File: src/rtl/hazard_stall_ctrl_pkg.sv
// ----------------------------------------------------------------------------
// hazard_stall_ctrl_pkg
// Shared constants, types and helpers for the MIPS pipeline stall controller.
//   TUSE_UNUSED      : Tuse encoding meaning "operand not read"
//   REG_ZERO         : architectural $0, never a real dependency
//   MULT/DIV_CYCLES  : default busy lengths of the mult/div unit
//   hazard_hit()     : one producer-vs-consumer Tuse/Tnew comparison
// ----------------------------------------------------------------------------
package hazard_stall_ctrl_pkg;

  localparam logic [1:0] TUSE_UNUSED      = 2'd3;
  localparam logic [4:0] REG_ZERO         = 5'd0;
  localparam int         MULT_CYCLES_DEF  = 5;
  localparam int         DIV_CYCLES_DEF   = 10;
  localparam int         CNT_W_DEF        = 4;

  // A downstream stage that may still be producing a register value.
  typedef struct packed {
    logic [4:0] wa;
    logic [1:0] tnew;
  } producer_t;

  // True when a consumer reading src at tuse must wait for producer p.
  // $0 is hard-wired and an unused operand (tuse = 3) can never be late,
  // because tnew never exceeds 3.
  function automatic logic hazard_hit(input logic [4:0] src,
                                      input logic [1:0] tuse,
                                      input producer_t  p);
    logic hit;
    hit = 1'b0;
    if (src == REG_ZERO) begin
      hit = 1'b0;
    end else if (tuse == TUSE_UNUSED) begin
      hit = 1'b0;
    end else if ((src == p.wa) && (tuse < p.tnew)) begin
      hit = 1'b1;
    end else begin
      hit = 1'b0;
    end
    return hit;
  endfunction

endpackage

File: src/rtl/hazard_stall_ctrl_md_busy_seq.sv
// ----------------------------------------------------------------------------
// md_busy_seq
// Busy sequencer for the multi-cycle mult/div unit. A start loads the
// operation latency; the counter then runs down to zero, one per cycle.
//   clk, reset   : clock, synchronous active-high reset
//   start_i      : E stage holds a mult/div this cycle
//   is_div_i     : qualifies start_i, 1 = div/divu
//   md_busy_o    : unit busy (count non-zero)
//   md_count_o   : remaining busy cycles
// ----------------------------------------------------------------------------
module md_busy_seq
  import hazard_stall_ctrl_pkg::*;
#(
  parameter int MULT_CYCLES = MULT_CYCLES_DEF,
  parameter int DIV_CYCLES  = DIV_CYCLES_DEF,
  parameter int CNT_W       = CNT_W_DEF
) (
  input  logic             clk,
  input  logic             reset,
  input  logic             start_i,
  input  logic             is_div_i,
  output logic             md_busy_o,
  output logic [CNT_W-1:0] md_count_o
);

  localparam logic [CNT_W-1:0] CNT_ZERO = {CNT_W{1'b0}};
  localparam logic [CNT_W-1:0] CNT_ONE  = {{(CNT_W-1){1'b0}}, 1'b1};
  localparam logic [CNT_W-1:0] LOAD_MUL = CNT_W'(MULT_CYCLES);
  localparam logic [CNT_W-1:0] LOAD_DIV = CNT_W'(DIV_CYCLES);

  logic [CNT_W-1:0] count_q;
  logic [CNT_W-1:0] count_d;

  // Next count: a start only loads when idle; a start while busy is ignored
  // and the run-down continues.
  always_comb begin
    count_d = count_q;
    if (start_i && (count_q == CNT_ZERO)) begin
      count_d = is_div_i ? LOAD_DIV : LOAD_MUL;
    end else if (count_q != CNT_ZERO) begin
      count_d = count_q - CNT_ONE;
    end else begin
      count_d = count_q;
    end
  end

  // Counter register.
  always_ff @(posedge clk) begin
    if (reset) begin
      count_q <= CNT_ZERO;
    end else begin
      count_q <= count_d;
    end
  end

  assign md_count_o = count_q;
  assign md_busy_o  = (count_q != CNT_ZERO);

endmodule

File: src/rtl/hazard_stall_ctrl.sv
// ----------------------------------------------------------------------------
// hazard_stall_ctrl
// Stall controller for the 5-stage MIPS core. Each cycle decides whether
// PC and F/D hold and whether D/E is flushed into a bubble, from Tuse/Tnew
// data hazards plus the mult/div busy state.
//   clk, reset           : clock, synchronous active-high reset
//   d_rs_* / d_rt_*      : D-stage source indices and Tuse (3 = unused)
//   d_is_md              : D-stage instruction uses the mult/div unit
//   e_wa/e_tnew, m_wa/m_tnew : E/M producers (wa 0 = none)
//   e_md_start/e_md_is_div   : mult/div launch in E
//   pc_en, fd_en, de_clr : pipeline register controls (same cycle)
//   md_busy, md_count    : mult/div sequencer state
//   stall_cnt            : stalled cycles since reset, wraps at 2^32
// ----------------------------------------------------------------------------
module hazard_stall_ctrl
  import hazard_stall_ctrl_pkg::*;
#(
  parameter int MULT_CYCLES = MULT_CYCLES_DEF,
  parameter int DIV_CYCLES  = DIV_CYCLES_DEF,
  parameter int CNT_W       = CNT_W_DEF
) (
  input  logic             clk,
  input  logic             reset,
  input  logic [4:0]       d_rs_addr,
  input  logic [4:0]       d_rt_addr,
  input  logic [1:0]       d_rs_tuse,
  input  logic [1:0]       d_rt_tuse,
  input  logic             d_is_md,
  input  logic [4:0]       e_wa,
  input  logic [1:0]       e_tnew,
  input  logic [4:0]       m_wa,
  input  logic [1:0]       m_tnew,
  input  logic             e_md_start,
  input  logic             e_md_is_div,
  output logic             pc_en,
  output logic             fd_en,
  output logic             de_clr,
  output logic             md_busy,
  output logic [CNT_W-1:0] md_count,
  output logic [31:0]      stall_cnt
);

  producer_t   e_prod_s;
  producer_t   m_prod_s;
  logic        rs_haz_s;
  logic        rt_haz_s;
  logic        md_haz_s;
  logic        stall_s;
  logic [31:0] stall_cnt_q;
  logic [31:0] stall_cnt_d;

  assign e_prod_s = '{wa: e_wa, tnew: e_tnew};
  assign m_prod_s = '{wa: m_wa, tnew: m_tnew};

  md_busy_seq #(
    .MULT_CYCLES (MULT_CYCLES),
    .DIV_CYCLES  (DIV_CYCLES),
    .CNT_W       (CNT_W)
  ) u_md_seq (
    .clk        (clk),
    .reset      (reset),
    .start_i    (e_md_start),
    .is_div_i   (e_md_is_div),
    .md_busy_o  (md_busy),
    .md_count_o (md_count)
  );

  // Hazard detection against both in-flight producers.
  always_comb begin
    rs_haz_s = hazard_hit(d_rs_addr, d_rs_tuse, e_prod_s) |
               hazard_hit(d_rs_addr, d_rs_tuse, m_prod_s);
    rt_haz_s = hazard_hit(d_rt_addr, d_rt_tuse, e_prod_s) |
               hazard_hit(d_rt_addr, d_rt_tuse, m_prod_s);
    // The start cycle counts as busy so the next md op cannot slip in
    // before the counter has loaded.
    md_haz_s = d_is_md & (e_md_start | md_busy);
    stall_s  = rs_haz_s | rt_haz_s | md_haz_s;
  end

  // Pipeline controls. Reset forces every register to move: the PC register
  // lets its enable win over reset, so pc_en must be high for reset to land.
  always_comb begin
    if (reset) begin
      pc_en  = 1'b1;
      fd_en  = 1'b1;
      de_clr = 1'b1;
    end else begin
      pc_en  = ~stall_s;
      fd_en  = ~stall_s;
      de_clr = stall_s;
    end
  end

  // Next stall count; 32-bit add wraps naturally.
  always_comb begin
    if (stall_s) begin
      stall_cnt_d = stall_cnt_q + 32'd1;
    end else begin
      stall_cnt_d = stall_cnt_q;
    end
  end

  // Stall counter register.
  always_ff @(posedge clk) begin
    if (reset) begin
      stall_cnt_q <= 32'd0;
    end else begin
      stall_cnt_q <= stall_cnt_d;
    end
  end

  assign stall_cnt = stall_cnt_q;

endmodule

File: config.mk
export PLATFORM = ihp-sg13g2
export DESIGN_NAME = hazard_stall_ctrl
export DESIGN_NICKNAME = d
export VERILOG_FILES = /design/src/rtl/hazard_stall_ctrl_pkg.sv /design/src/rtl/hazard_stall_ctrl_md_busy_seq.sv /design/src/rtl/hazard_stall_ctrl.sv
export SDC_FILE = /design/constraint.sdc
export NUM_CORES = 1
export LEC_CHECK = 0
export ABC_CLOCK_PERIOD_IN_PS = 1900
export BUFFER_PORTS_ARGS = -buffer_cell sg13g2_buf_2
export CAP_MARGIN = 20
export CELL_PAD_IN_SITES_DETAIL_PLACEMENT = 1
export CELL_PAD_IN_SITES_GLOBAL_PLACEMENT = 1
export CORE_MARGIN = 20
export CORE_UTILIZATION = 35
export CTS_BUF_LIST = sg13g2_buf_16
export DETAILED_ROUTE_END_ITERATION = 16
export GPL_TIMING_DRIVEN = 0
export PLACE_DENSITY = 0.8
export SYNTH_ARGS = -nofsm -noshare
export SYNTH_HDL_FRONTEND = slang
export SYNTH_SLANG_ARGS = --single-unit
File: constraint.sdc
create_clock -name clk -period 1.9 [get_ports clk]
set_input_delay 0.38 -clock clk [delete_from_list [all_inputs] [get_ports clk]]
set_output_delay 0.38 -clock clk [all_outputs]
set_load 0.1 [all_outputs]
==> out/qor.yml, run 1 <==
run_status:
  status: "finished with violations"
  violations: "setup timing"
clock_tree:
  clk_pin_slew_ps: 20
  cts_tree: "done"
  cts_htree_levels: 3
  clock_sinks: 36
  cts_buffer_depth: 2
  root_buffer: "buf_16"
  ctsHoldBuffers: 0
  numCtsBuffers: 9
  clock_latency_ps: 160
yosys:
  ys_seq_area_share_pct: 42.02
  ys_seq_elements: 36
  yosys.area.top_type: "dfrbpq_1"
  synth_most_common_cell: "dfrbpq_1"
  syn_inst: 276
  synth.avg_cell_area_um2: 15.21
  synth_area_leaders: "dfrbpq_1 42%, o21ai_1 6.1%, or3_1 5.4%"
  synth_common_cells: "36 x dfrbpq_1, 28 x o21ai_1, 22 x a21oi_1"
  synth_top_area_share_pct: 42.02
  synth_cell_type_count: 28
  yosys_most_used_dff: "dfrbpq_1"
  yosys_warnings: 1
  syn_area_mm2: 0.004197
worst_hold_path:
  hold_path_class: "flop to flop"
  holdCritStartpoint: "u_md_seq.md_count_o[0]$_SDFFE_PP0P_"
worst_setup_path:
  reg2reg_from: "stall_cnt[5]$_SDFFE_PP0P_"
  startpoint: "d_rs_addr[3]"
  cp_data_arrival_time_ps: 1560
  cp-start-kind: "input pin"
  cp_max_fo: 4
  path_class: "input pin to output port"
  cp.required_ps: 1520
  endpoint_kind: "output port"
timing:
  rsz0062_at_grt: "true"
  finalSetupViolations: 2
  fanout_violations: 0
  slew_violations: 0
  worst_slack_ps: -43.34
  fin_crit_ps: 1943
  fmaxAchievable_mhz: 514.6
  finalSetupTns_ps: -84.84
  worstMarginPinSlew_ps: 247.4
  fin_skew_ps: 5.092
  timing.final.crit_share_pct: 102.3
  hold_viol_final: 0
  maxSlewHeadroom_pct: 90.13
floorplanning:
  die_w_um: 149.5
  dieArea_mm2: 0.02235
  die_h_um: 149.5
  ios: 73
  coreArea_mm2: 0.01153
  row_count: 28
  start_util_pct: 36.39
  taps: 0
power:
  power_density_mw_per_mm2: 411.5
  ir_drop_v: 0.003900
  power_leakage_nw: 328.1
final_layout:
  drive_gt1_share_pct: 24.26
  fillerInstances: 817
  final_nets: 465
  area_growth_pct: 47.60
  insertedDiodeCount: 0
place:
  numPortBuffers: 71
  place.gp.congestion: 0.5000
  dpl.hpwl_mm: 8.639
  dpl_worst_slack_ps: -313.9
job:
  maxCapViolations: 0
route:
  first_pass_iters: 4
  drt-initial-drc-count: 115
  antenna_left: 0
  drc_errors: 0
  wl_per_cell_um: 26.03
  route.vias.total: 2386
  wirelength_mm: 11.37
  via_per_inst: 5.460
global_routing:
  grt_max_degree: 9
  antenna_found_initial: 0
  grt_pass1_vias: 2537
  grt_pass1_wl_mm: 17.10
  grt_use_total_pct: 6.941
  grt_overflow_total: 0
-- final cells by class --
type | instances | area (µm²) | share of cell area [%]
Buffer | 13 | 145.2 | 2.343
Clock buffer | 9 | 408.2 | 6.591
Clock inverter | 7 | 38.10 | 0.6151
Inverter | 9 | 48.99 | 0.7909
Multi-Input combinational cell | 217 | 2330 | 37.61
Sequential cell | 36 | 1771 | 28.59
Tie cell | 36 | 261.3 | 4.218
Timing Repair Buffer | 110 | 1192 | 19.24
-- placed cells by master, fill, tap and decap left out, types with 10 or more instances in the layout --
cell type	synthesis	final
buf_2	0	67
buf_1	12	41
tiehi	1	36
dfrbpq_1	36	32
o21ai_1	28	28
a21oi_1	22	21
nor2b_1	20	20
or3_1	18	18
inv_1	9	16
nor2_1	17	16
nand2_1	14	14
nand4_1	14	14
buf_16	0	13
xor2_1	12	12
nand2b_1	11	11
buf_8	1	10
-- per-stage QoR --
step / area [µm²] / power, mW / cells / hold slack (ps) / util (%)
after global placement: 5146 / 1.483 / 382 / 293.2 / 44.62
final: 6194 / 2.549 / 437 / 301.3 / 53.71
after detailed placement: 5218 / 1.500 / 392 / 295.2 / 45.25
after floorplan: 4502 / 1.383 / 311 / 458.7 / -
after CTS: 5953 / 2.528 / 422 / 302.9 / 51.62
after global routing: 6194 / 2.630 / 437 / 316.0 / 53.71
-- critical path: stages --
cell,delay (ps)
buf_16,60
xor2_1,110
nor4_2,140
nand4_1,160
a22oi_1,150
nor3_2,80
buf_8,90
buf_16,70
or2_2,150
buf_8,90
buf_16,80
-- what timing repair did --
action / 4_1_cts / 5_1_grt
setup buffers: 15 / 18
setup endpoints to repair: 7 / 24
pin swaps: 13 / 10
cloned: 0 / 0
gates resized for setup: 19 / 12
-- metal layers --
layer | up-vias | track usage (%) | routed length (µm)
Metal5 | - | 0 | 0
Metal1 | 1287 | - | -
Metal4 | 0 | 0 | 155
Metal2 | 1072 | 18.93 | 6834
Metal3 | 27 | 9.939 | 4383
-- state kept, by name, summed over array words and instances, names as in the netlist --
register / cells
stall_cnt: 32
u_md_seq.md_count_o: 4
-- path summary, 6_finish.rpt --
path                                                             to  slack (ps)  cells after the start
worst max register to register           stall_cnt[26]$_SDFFE_PP0P_         140                      9
worst min register to register  u_md_seq.md_count_o[0]$_SDFFE_PP0P_         300                      1
worst max-delay path                                          fd_en         -40                     11
worst min-delay path            u_md_seq.md_count_o[0]$_SDFFE_PP0P_         300                      1
-- logic make-up after synthesis --
| family | count (synthesis) | share of synthesized area, % |
|---|---|---|
| and+or+nand+nor | 132 | 30.57 |
| DFF | 36 | 42.02 |
| xor gates and xnor gates | 21 | 7.263 |
| muxes | 8 | 3.459 |
| AOI/OAI and AO/OA | 56 | 12.71 |
| buffers and inverters | 22 | 3.805 |
| other | 1 | 0.1729 |
-- power by group --
part           internal (mW)  switching [mW]  total, mW
combinational          0.182           0.298      0.480
sequential              1.07          0.0221       1.09
clock                  0.698           0.282      0.980
total                   1.95           0.602       2.55
Note: power is estimated with default switching activity, not from simulation.
==> inputs of run 2 (changes only) <==
Settings changed: SYNTH_HIERARCHICAL set to 1.
==> run 2 against run 1 <==
The flow now finishes without violations. Final cell count is 3.0% lower. Sequential share of layout area is 1.3 points higher. Synthesized area is 3.0% higher. Synthesized cell count is 4.0% higher. Wire length is 3.8% higher. Combinational power is 14% higher. Global-route usage hardly changed. First-iteration DRC count is 6.1% higher. Clock power is 0.5% higher. Die area is 2.2% higher. Critical path type is now input pin to flop.
==> out/qor.yml, run 2 <==
timing:
  finalSetupViolations: 0  # was 2
  fmaxAchievable_mhz: 536.5  # was 514.6 MHz
  hold_viol_final: 0  # unchanged
  worstMarginPinSlew_ps: 291.8  # was 247.4 ps
  maxSlewHeadroom_pct: 88.36  # was 90.13%
  fin_skew_ps: 2.536  # was 5.092 ps
  fin_crit_ps: 1864  # was 1943 ps
  timing.final.crit_share_pct: 98.09  # was 102.3%
  finalSetupTns_ps: 0  # was -84.84 ps
  fanout_violations: 0  # unchanged
  slew_violations: 0  # unchanged
  holdWs_ps: 275.9  # was 301.3 ps
worst_hold_path:
  hold_path_class: "flop to flop"  # unchanged
worst_setup_path:
  cp_max_fo: 8  # was 4
  path_class: "input pin to flop"  # was input pin to output port
  endpoint_kind: "flop"  # was output port
  critPathMostFrequentCell: "buf_1"  # was buf_16
  cpPeakStageDelay_ps: 200  # was 160 ps
  slowest_stage: "mux2_1"  # was nand4_1
  cp_data_arrival_time_ps: 1910  # was 1560 ps
  crit_chain: "buf_2 -> xor2_1 -> nor4_2 -> nand4_1 -> buf_1 -> a21oi_1 -> nor3_2 -> buf_1 -> buf_1 -> nor4_2 -> mux2_1"  # was buf_16 -> xor2_1 -> nor4_2 -> nand4_1 -> a22oi_1 -> nor3_2 -> buf_8 -> buf_16 -> or2_2 -> buf_8 -> buf_16
  cp.required_ps: 1940  # was 1520 ps
  cp-start-kind: "input pin"  # unchanged
route:
  route.vias.total: 2445  # was 2386
  drt-initial-drc-count: 122  # was 115
  wirelength_mm: 11.81  # was 11.37 mm
  drc_errors: 0  # unchanged
  first_pass_iters: 4  # unchanged
  antenna_left: 0  # unchanged
  via_per_inst: 5.767  # was 5.460
  wl_per_cell_um: 27.85  # was 26.03 µm
final_layout:
  post-route-util_pct: 50.43  # was 53.71%
  seq_area_mm2: 0.001771  # unchanged
  final_common_cell: "buf_2"  # unchanged
  fillerInstances: 837  # was 817
  stdcell_area_mm2: 0.005919  # was 0.006194 mm²
  insertedDiodeCount: 0  # unchanged
  final_nets: 452  # was 465
  multi_input_area_mm2: 0.002440  # was 0.002330 mm²
  layout_common_cells: "70 x buf_2, 36 x tiehi, 32 x dfrbpq_1"  # was 67 x buf_2, 41 x buf_1, 36 x tiehi
  area_growth_pct: 36.89  # was 47.60%
  largest_reg_flops: 32  # unchanged
  fin_cells: 424  # was 437
  drive_gt1_share_pct: 24.76  # was 24.26%
clock_tree:
  root_buffer: "buf_16"  # unchanged
  cts_tree: "done"  # unchanged
  clock_sinks: 36  # unchanged
  clock_latency_ps: 160  # about the same
  cts_buffer_depth: 2  # unchanged
  cts_htree_levels: 3  # unchanged
  numCtsBuffers: 9  # unchanged
  clk_pin_slew_ps: 20  # about the same
floorplanning:
  dieArea_mm2: 0.02284  # was 0.02235 mm²
  die_w_um: 151.1  # was 149.5 µm
  taps: 0  # unchanged
  start_util_pct: 36.84  # was 36.39%
  die_h_um: 151.1  # was 149.5 µm
  ios: 73  # unchanged
  coreArea_mm2: 0.01174  # was 0.01153 mm²
  row_count: 28  # unchanged
place:
  dpl_cell_area_mm2: 0.005338  # was 0.005218 mm²
  numPortBuffers: 72  # was 71
  dpl.hpwl_mm: 9.137  # was 8.639 mm
  place_inst: 403  # was 392
  place.gp.congestion: 0.4758  # was 0.5000
yosys:
  syn_inst: 287  # was 276
  synth_cell_type_count: 32  # was 28
  synth_top_area_share_pct: 40.79  # was 42.02%
  ys_seq_elements: 36  # unchanged
  synth_common_cells: "36 x dfrbpq_1, 25 x a21oi_1, 25 x o21ai_1"  # was 36 x dfrbpq_1, 28 x o21ai_1, 22 x a21oi_1
  yosys_most_used_dff: "dfrbpq_1"  # unchanged
  synth.avg_cell_area_um2: 15.07  # was 15.21 µm²
  ys_seq_area_share_pct: 40.79  # was 42.02%
  synth_area_leaders: "dfrbpq_1 41%, a21oi_1 5.2%, o21ai_1 5.2%"  # was dfrbpq_1 42%, o21ai_1 6.1%, or3_1 5.4%
  syn_area_mm2: 0.004324  # was 0.004197 mm²
  yosys.area.top_type: "dfrbpq_1"  # unchanged
  yosys_warnings: 4  # was 1
  synth_most_common_cell: "dfrbpq_1"  # unchanged
global_routing:
  grt_use_total_pct: 6.935  # was 6.941%
  grt_pass1_wl_mm: 17.56  # was 17.10 mm
  grt_max_degree: 9  # unchanged
  grt_overflow_total: 0  # unchanged
  antenna_found_initial: 0  # unchanged
  grt_pass1_vias: 2624  # was 2537
power:
  power_density_mw_per_mm2: 447.8  # was 411.5 mW/mm²
  power_leakage_nw: 355.8  # was 328.1 nW
  ir_drop_v: 0.004777  # was 0.003900 V
job:
  maxCapViolations: 0  # unchanged
run_status:
  status: "finished, final reports clean"  # was finished with violations
## run 2: cell families (layout without fill, tap and decap cells)
family,Yosys count,in the layout,synth area share (%)
mux,9,9,3.777
simple gates,142,142,32.48
flops,36,36,40.79
buf+inv,23,126,3.861
compound gates,55,55,12.04
other cells,2,36,0.3357
xor+xnor,20,20,6.714
## run 2: path summary, 6_finish.rpt
check | start | slack, ps | end | cells past startpoint
setup / recovery | e_wa[1] | 40 | stall_cnt[27]$_SDFFE_PP0P_ | 11
hold reg to reg | u_md_seq/md_count_o[0]$_SDFFE_PP0P_ | 280 | u_md_seq/md_count_o[0]$_SDFFE_PP0P_ | 1
setup reg to reg | stall_cnt[3]$_SDFFE_PP0P_ | 110 | stall_cnt[23]$_SDFFE_PP0P_ | 8
hold / removal | u_md_seq/md_count_o[0]$_SDFFE_PP0P_ | 280 | u_md_seq/md_count_o[0]$_SDFFE_PP0P_ | 1
## run 2: stage by stage
stage | power [mW] | worst slack, ps
after floorplan | 1.507 | 0.4803
after global placement | 1.626 | -33.14
after detailed placement | 1.648 | -173.2
after CTS | 2.641 | 8.591
after global routing | 2.732 | -50.54
final | 2.650 | 36.23
## run 2: layer usage
layer / track usage (%) / part of all wire [%] / wire length, µm
Metal5: 0 / 0 / 0
Metal4: 0 / 1.9 / 222
Metal3: 9.362 / 36 / 4224
Metal2: 19.59 / 62 / 7363
## run 2: timing repair
action	4_1_cts	5_1_grt
setup endpoints to repair	3	20
resized for setup	2	13
pin swaps	0	6
hold buffers	0	0
setup buffers	0	5
## run 2: layout make-up
cell class              count  share of cell area, %
multi-input cells         226                  41.23
tie cells                  36                  4.414
flip-flops and latches     36                  29.92
plain buffers              14                  2.269
repair buffers             87                  13.70
inverters                   9                 0.9197
clock buffers               9                  6.898
clock inverters             7                 0.6438
## run 2: where the power goes
| group | switching, mW | internal, mW |
|---|---|---|
| sequential | 0.0342 | 1.09 |
| combinational | 0.376 | 0.169 |
| clock | 0.287 | 0.698 |
## run 2: critical path: cells and delay by family
kind	cells	cell delay, ps
muxes	1	200
AOI/OAI and AO/OA	1	110
and+or+nand+nor	4	630
xor gates and xnor gates	1	120
buffers and inverters	4	470
==> inputs of run 3 (changes only) <==
Settings changed: CORE_UTILIZATION 35 to 25, PLACE_DENSITY 0.8 to 0.62.
==> run 3 against run 2 <==
Hold slack worse by 5.7 ps. Combinational power up 5.9%. Critical path depth shrank 2. First-iteration DRC count fell by 32%.
==> out/qor.yml, run 3 (synthesized netlist as in run 2, its figures left out) <==
timing:
  fin_skew_ps: 3.811  # was 2.536 ps
  worst_slack_ps: 39.10  # was 36.23 ps
  rsz0062_at_grt: "true"
  hold_viol_final: 0  # unchanged
  fanout_violations: 0  # unchanged
  maxSlewHeadroom_pct: 88.70  # was 88.36%
  slew_violations: 0  # unchanged
  fmaxAchievable_mhz: 537.4  # was 536.5 MHz
  finalSetupViolations: 0  # unchanged
  worstMarginPinSlew_ps: 283.3  # was 291.8 ps
  fin_crit_ps: 1861  # was 1864 ps
  timing.final.crit_share_pct: 97.94  # was 98.09%
floorplanning:
  die_w_um: 171.5  # was 151.1 µm
  row_count: 34  # was 28
  coreArea_mm2: 0.01684  # was 0.01174 mm²
  die_h_um: 171.5  # was 151.1 µm
  ios: 73  # unchanged
  start_util_pct: 25.67  # was 36.84%
  taps: 0  # unchanged
  dieArea_mm2: 0.02942  # was 0.02284 mm²
global_routing:
  grt_pass1_wl_mm: 17.52  # was 17.56 mm
  grtUsagemetal3_pct: 7.523  # was 9.362%
  grt_most_used_layer: "Metal2"  # unchanged
  grt_max_degree: 9  # unchanged
  antenna_found_initial: 0  # unchanged
  grt_pass1_vias: 2578  # was 2624
  metal2_usage_pct: 14.99  # was 19.59%
  use_metal4_pct: 0  # unchanged
  grt_overflow_total: 0  # unchanged
  grt_use_total_pct: 5.404  # was 6.935%
power:
  power.total_mw: 2.682  # was 2.650 mW
  power_density_mw_per_mm2: 438.9  # was 447.8 mW/mm²
  p_seq_share_pct: 41.6  # was 42.3%
  power_leakage_nw: 662.2  # was 355.8 nW
  power.share.clock_pct: 36.9  # was 37.2%
  netSwitchingPower_mw: 0.7003  # was 0.6966 mW
  p_sw_share_pct: 26.11  # was 26.29%
  power.share.combinational_pct: 21.5  # was 20.6%
  ir_drop_v: 0.002563  # was 0.004777 V
  p_int_mw: 1.981  # was 1.953 mW
route:
  antenna_left: 0  # unchanged
  via_per_inst: 5.704  # was 5.767
  drt-initial-drc-count: 83  # was 122
  wirelength_mm: 11.73  # was 11.81 mm
  drc_errors: 0  # unchanged
  route.vias.total: 2430  # was 2445
  first_pass_iters: 4  # unchanged
  wl_per_cell_um: 27.54  # was 27.85 µm
clock_tree:
  cts_buffer_depth: 2  # unchanged
  clk_pin_slew_ps: 20  # about the same
  clock_latency_ps: 160  # about the same
  cts_tree: "done"  # unchanged
  ctsHoldBuffers: 0  # unchanged
  root_buffer: "buf_16"  # unchanged
  numCtsBuffers: 9  # unchanged
  cts_htree_levels: 3  # unchanged
  clock_sinks: 36  # unchanged
final_layout:
  seq_area_mm2: 0.001771  # unchanged
  drive_gt1_share_pct: 26.29  # was 24.76%
  final_common_cell: "buf_2"  # unchanged
  largest_reg_flops: 32  # unchanged
  multi_input_area_mm2: 0.002451  # was 0.002440 mm²
  layout_common_cells: "67 x buf_2, 36 x tiehi, 32 x dfrbpq_1"  # was 70 x buf_2, 36 x tiehi, 32 x dfrbpq_1
  insertedDiodeCount: 0  # unchanged
  fillerInstances: 1251  # was 837
  fin_cells: 426  # was 424
  final_nets: 454  # was 452
  area_growth_pct: 41.33  # was 36.89%
worst_setup_path:
  cp_max_fo: 4  # was 8
  cp-start-kind: "input pin"  # unchanged
  cp_data_arrival_time_ps: 1480  # was 1910 ps
  endpoint_kind: "output port"  # was flop
  cp.required_ps: 1520  # was 1940 ps
  path_class: "input pin to output port"  # was input pin to flop
place:
  dpl.hpwl_mm: 9.280  # was 9.137 mm
  place.gp.congestion: 0.4772  # was 0.4758
  numPortBuffers: 72  # unchanged
  dpl_worst_slack_ps: -237.8  # was -173.2 ps
  place_inst: 403  # unchanged
job:
  maxCapViolations: 0  # unchanged
worst_hold_path:
  hold_path_class: "flop to flop"  # unchanged
run_status:
  status: "finished, final reports clean"  # unchanged
## run 3: cell types whose count changed in the layout (fill, tap and decap cells not counted), sizes merged
cell and change:
buf +2
## run 3: repair_timing
action	4_1_cts	5_1_grt
gates cloned	0	0
endpoints found under the setup margin	17	30
pin swaps	3	11
gates resized for setup	8	26
setup buffers	2	5
## run 3: final timing paths
path                                             from                             endpoint  slack [ps]  cells past startpoint
hold / removal    u_md_seq/md_count_o[0]$_SDFFE_PP0P_  u_md_seq/md_count_o[0]$_SDFFE_PP0P_         270                      1
setup reg to reg  u_md_seq/md_count_o[2]$_SDFFE_PP0P_           stall_cnt[18]$_SDFFE_PP0P_         210                     12
setup / recovery                         d_rs_addr[4]                                pc_en          40                      9
hold reg to reg   u_md_seq/md_count_o[0]$_SDFFE_PP0P_  u_md_seq/md_count_o[0]$_SDFFE_PP0P_         270                      1
## run 3: power by group through the flow
| stage | combinational (mW) | clock (mW) | sequential, mW |
|---|---|---|---|
| 6_report | 0.577 | 0.989 | 1.12 |
| 3_3_place_gp | 0.511 | 0 | 1.12 |
| 3_5_place_dp | 0.525 | 0 | 1.13 |
| 5_1_grt | 0.611 | 1.04 | 1.12 |
| 2_1_floorplan | 0.259 | 0 | 1.25 |
| 4_1_cts | 0.537 | 1.01 | 1.12 |
## run 3: final cells by class
type                       count  share of cell area [%]
timing repair buffer          89                   15.88
inverter                       9                  0.8907
sequential                    36                   28.98
buffer                        14                   2.553
clock inverter                 7                  0.6235
tie                           36                   4.276
multi-input combinational    226                   40.11
clock buffer                   9                   6.681
## run 3: stage by stage
stage               TNS, ps  utilization [%]  hold WS, ps  area, µm²
floorplan                 0                -        424.9       4612
global placement     -150.4            31.26        271.9       5265
detailed placement    -3729            31.70        269.1       5338
CTS                  -11.90            34.69        275.7       5842
global route         -118.4            36.29        290.4       6111
finish                    0            36.29        270.3       6111
## run 3: layer usage
metal | vias up | wire length, µm | share of wire (%)
Metal4 | 0 | 136 | 1.2
Metal3 | 22 | 4371 | 37
Metal5 | - | 0 | 0
Metal2 | 1123 | 7226 | 62
Metal1 | 1285 | - | -
## run 3: critical path: stages
cell and delay, ps:
buf_16 60, or2_1 110, a221oi_1 190, nand4_1 210
a21oi_2 120, nor2_2 60, or2_2 170, buf_8 90
buf_16 80
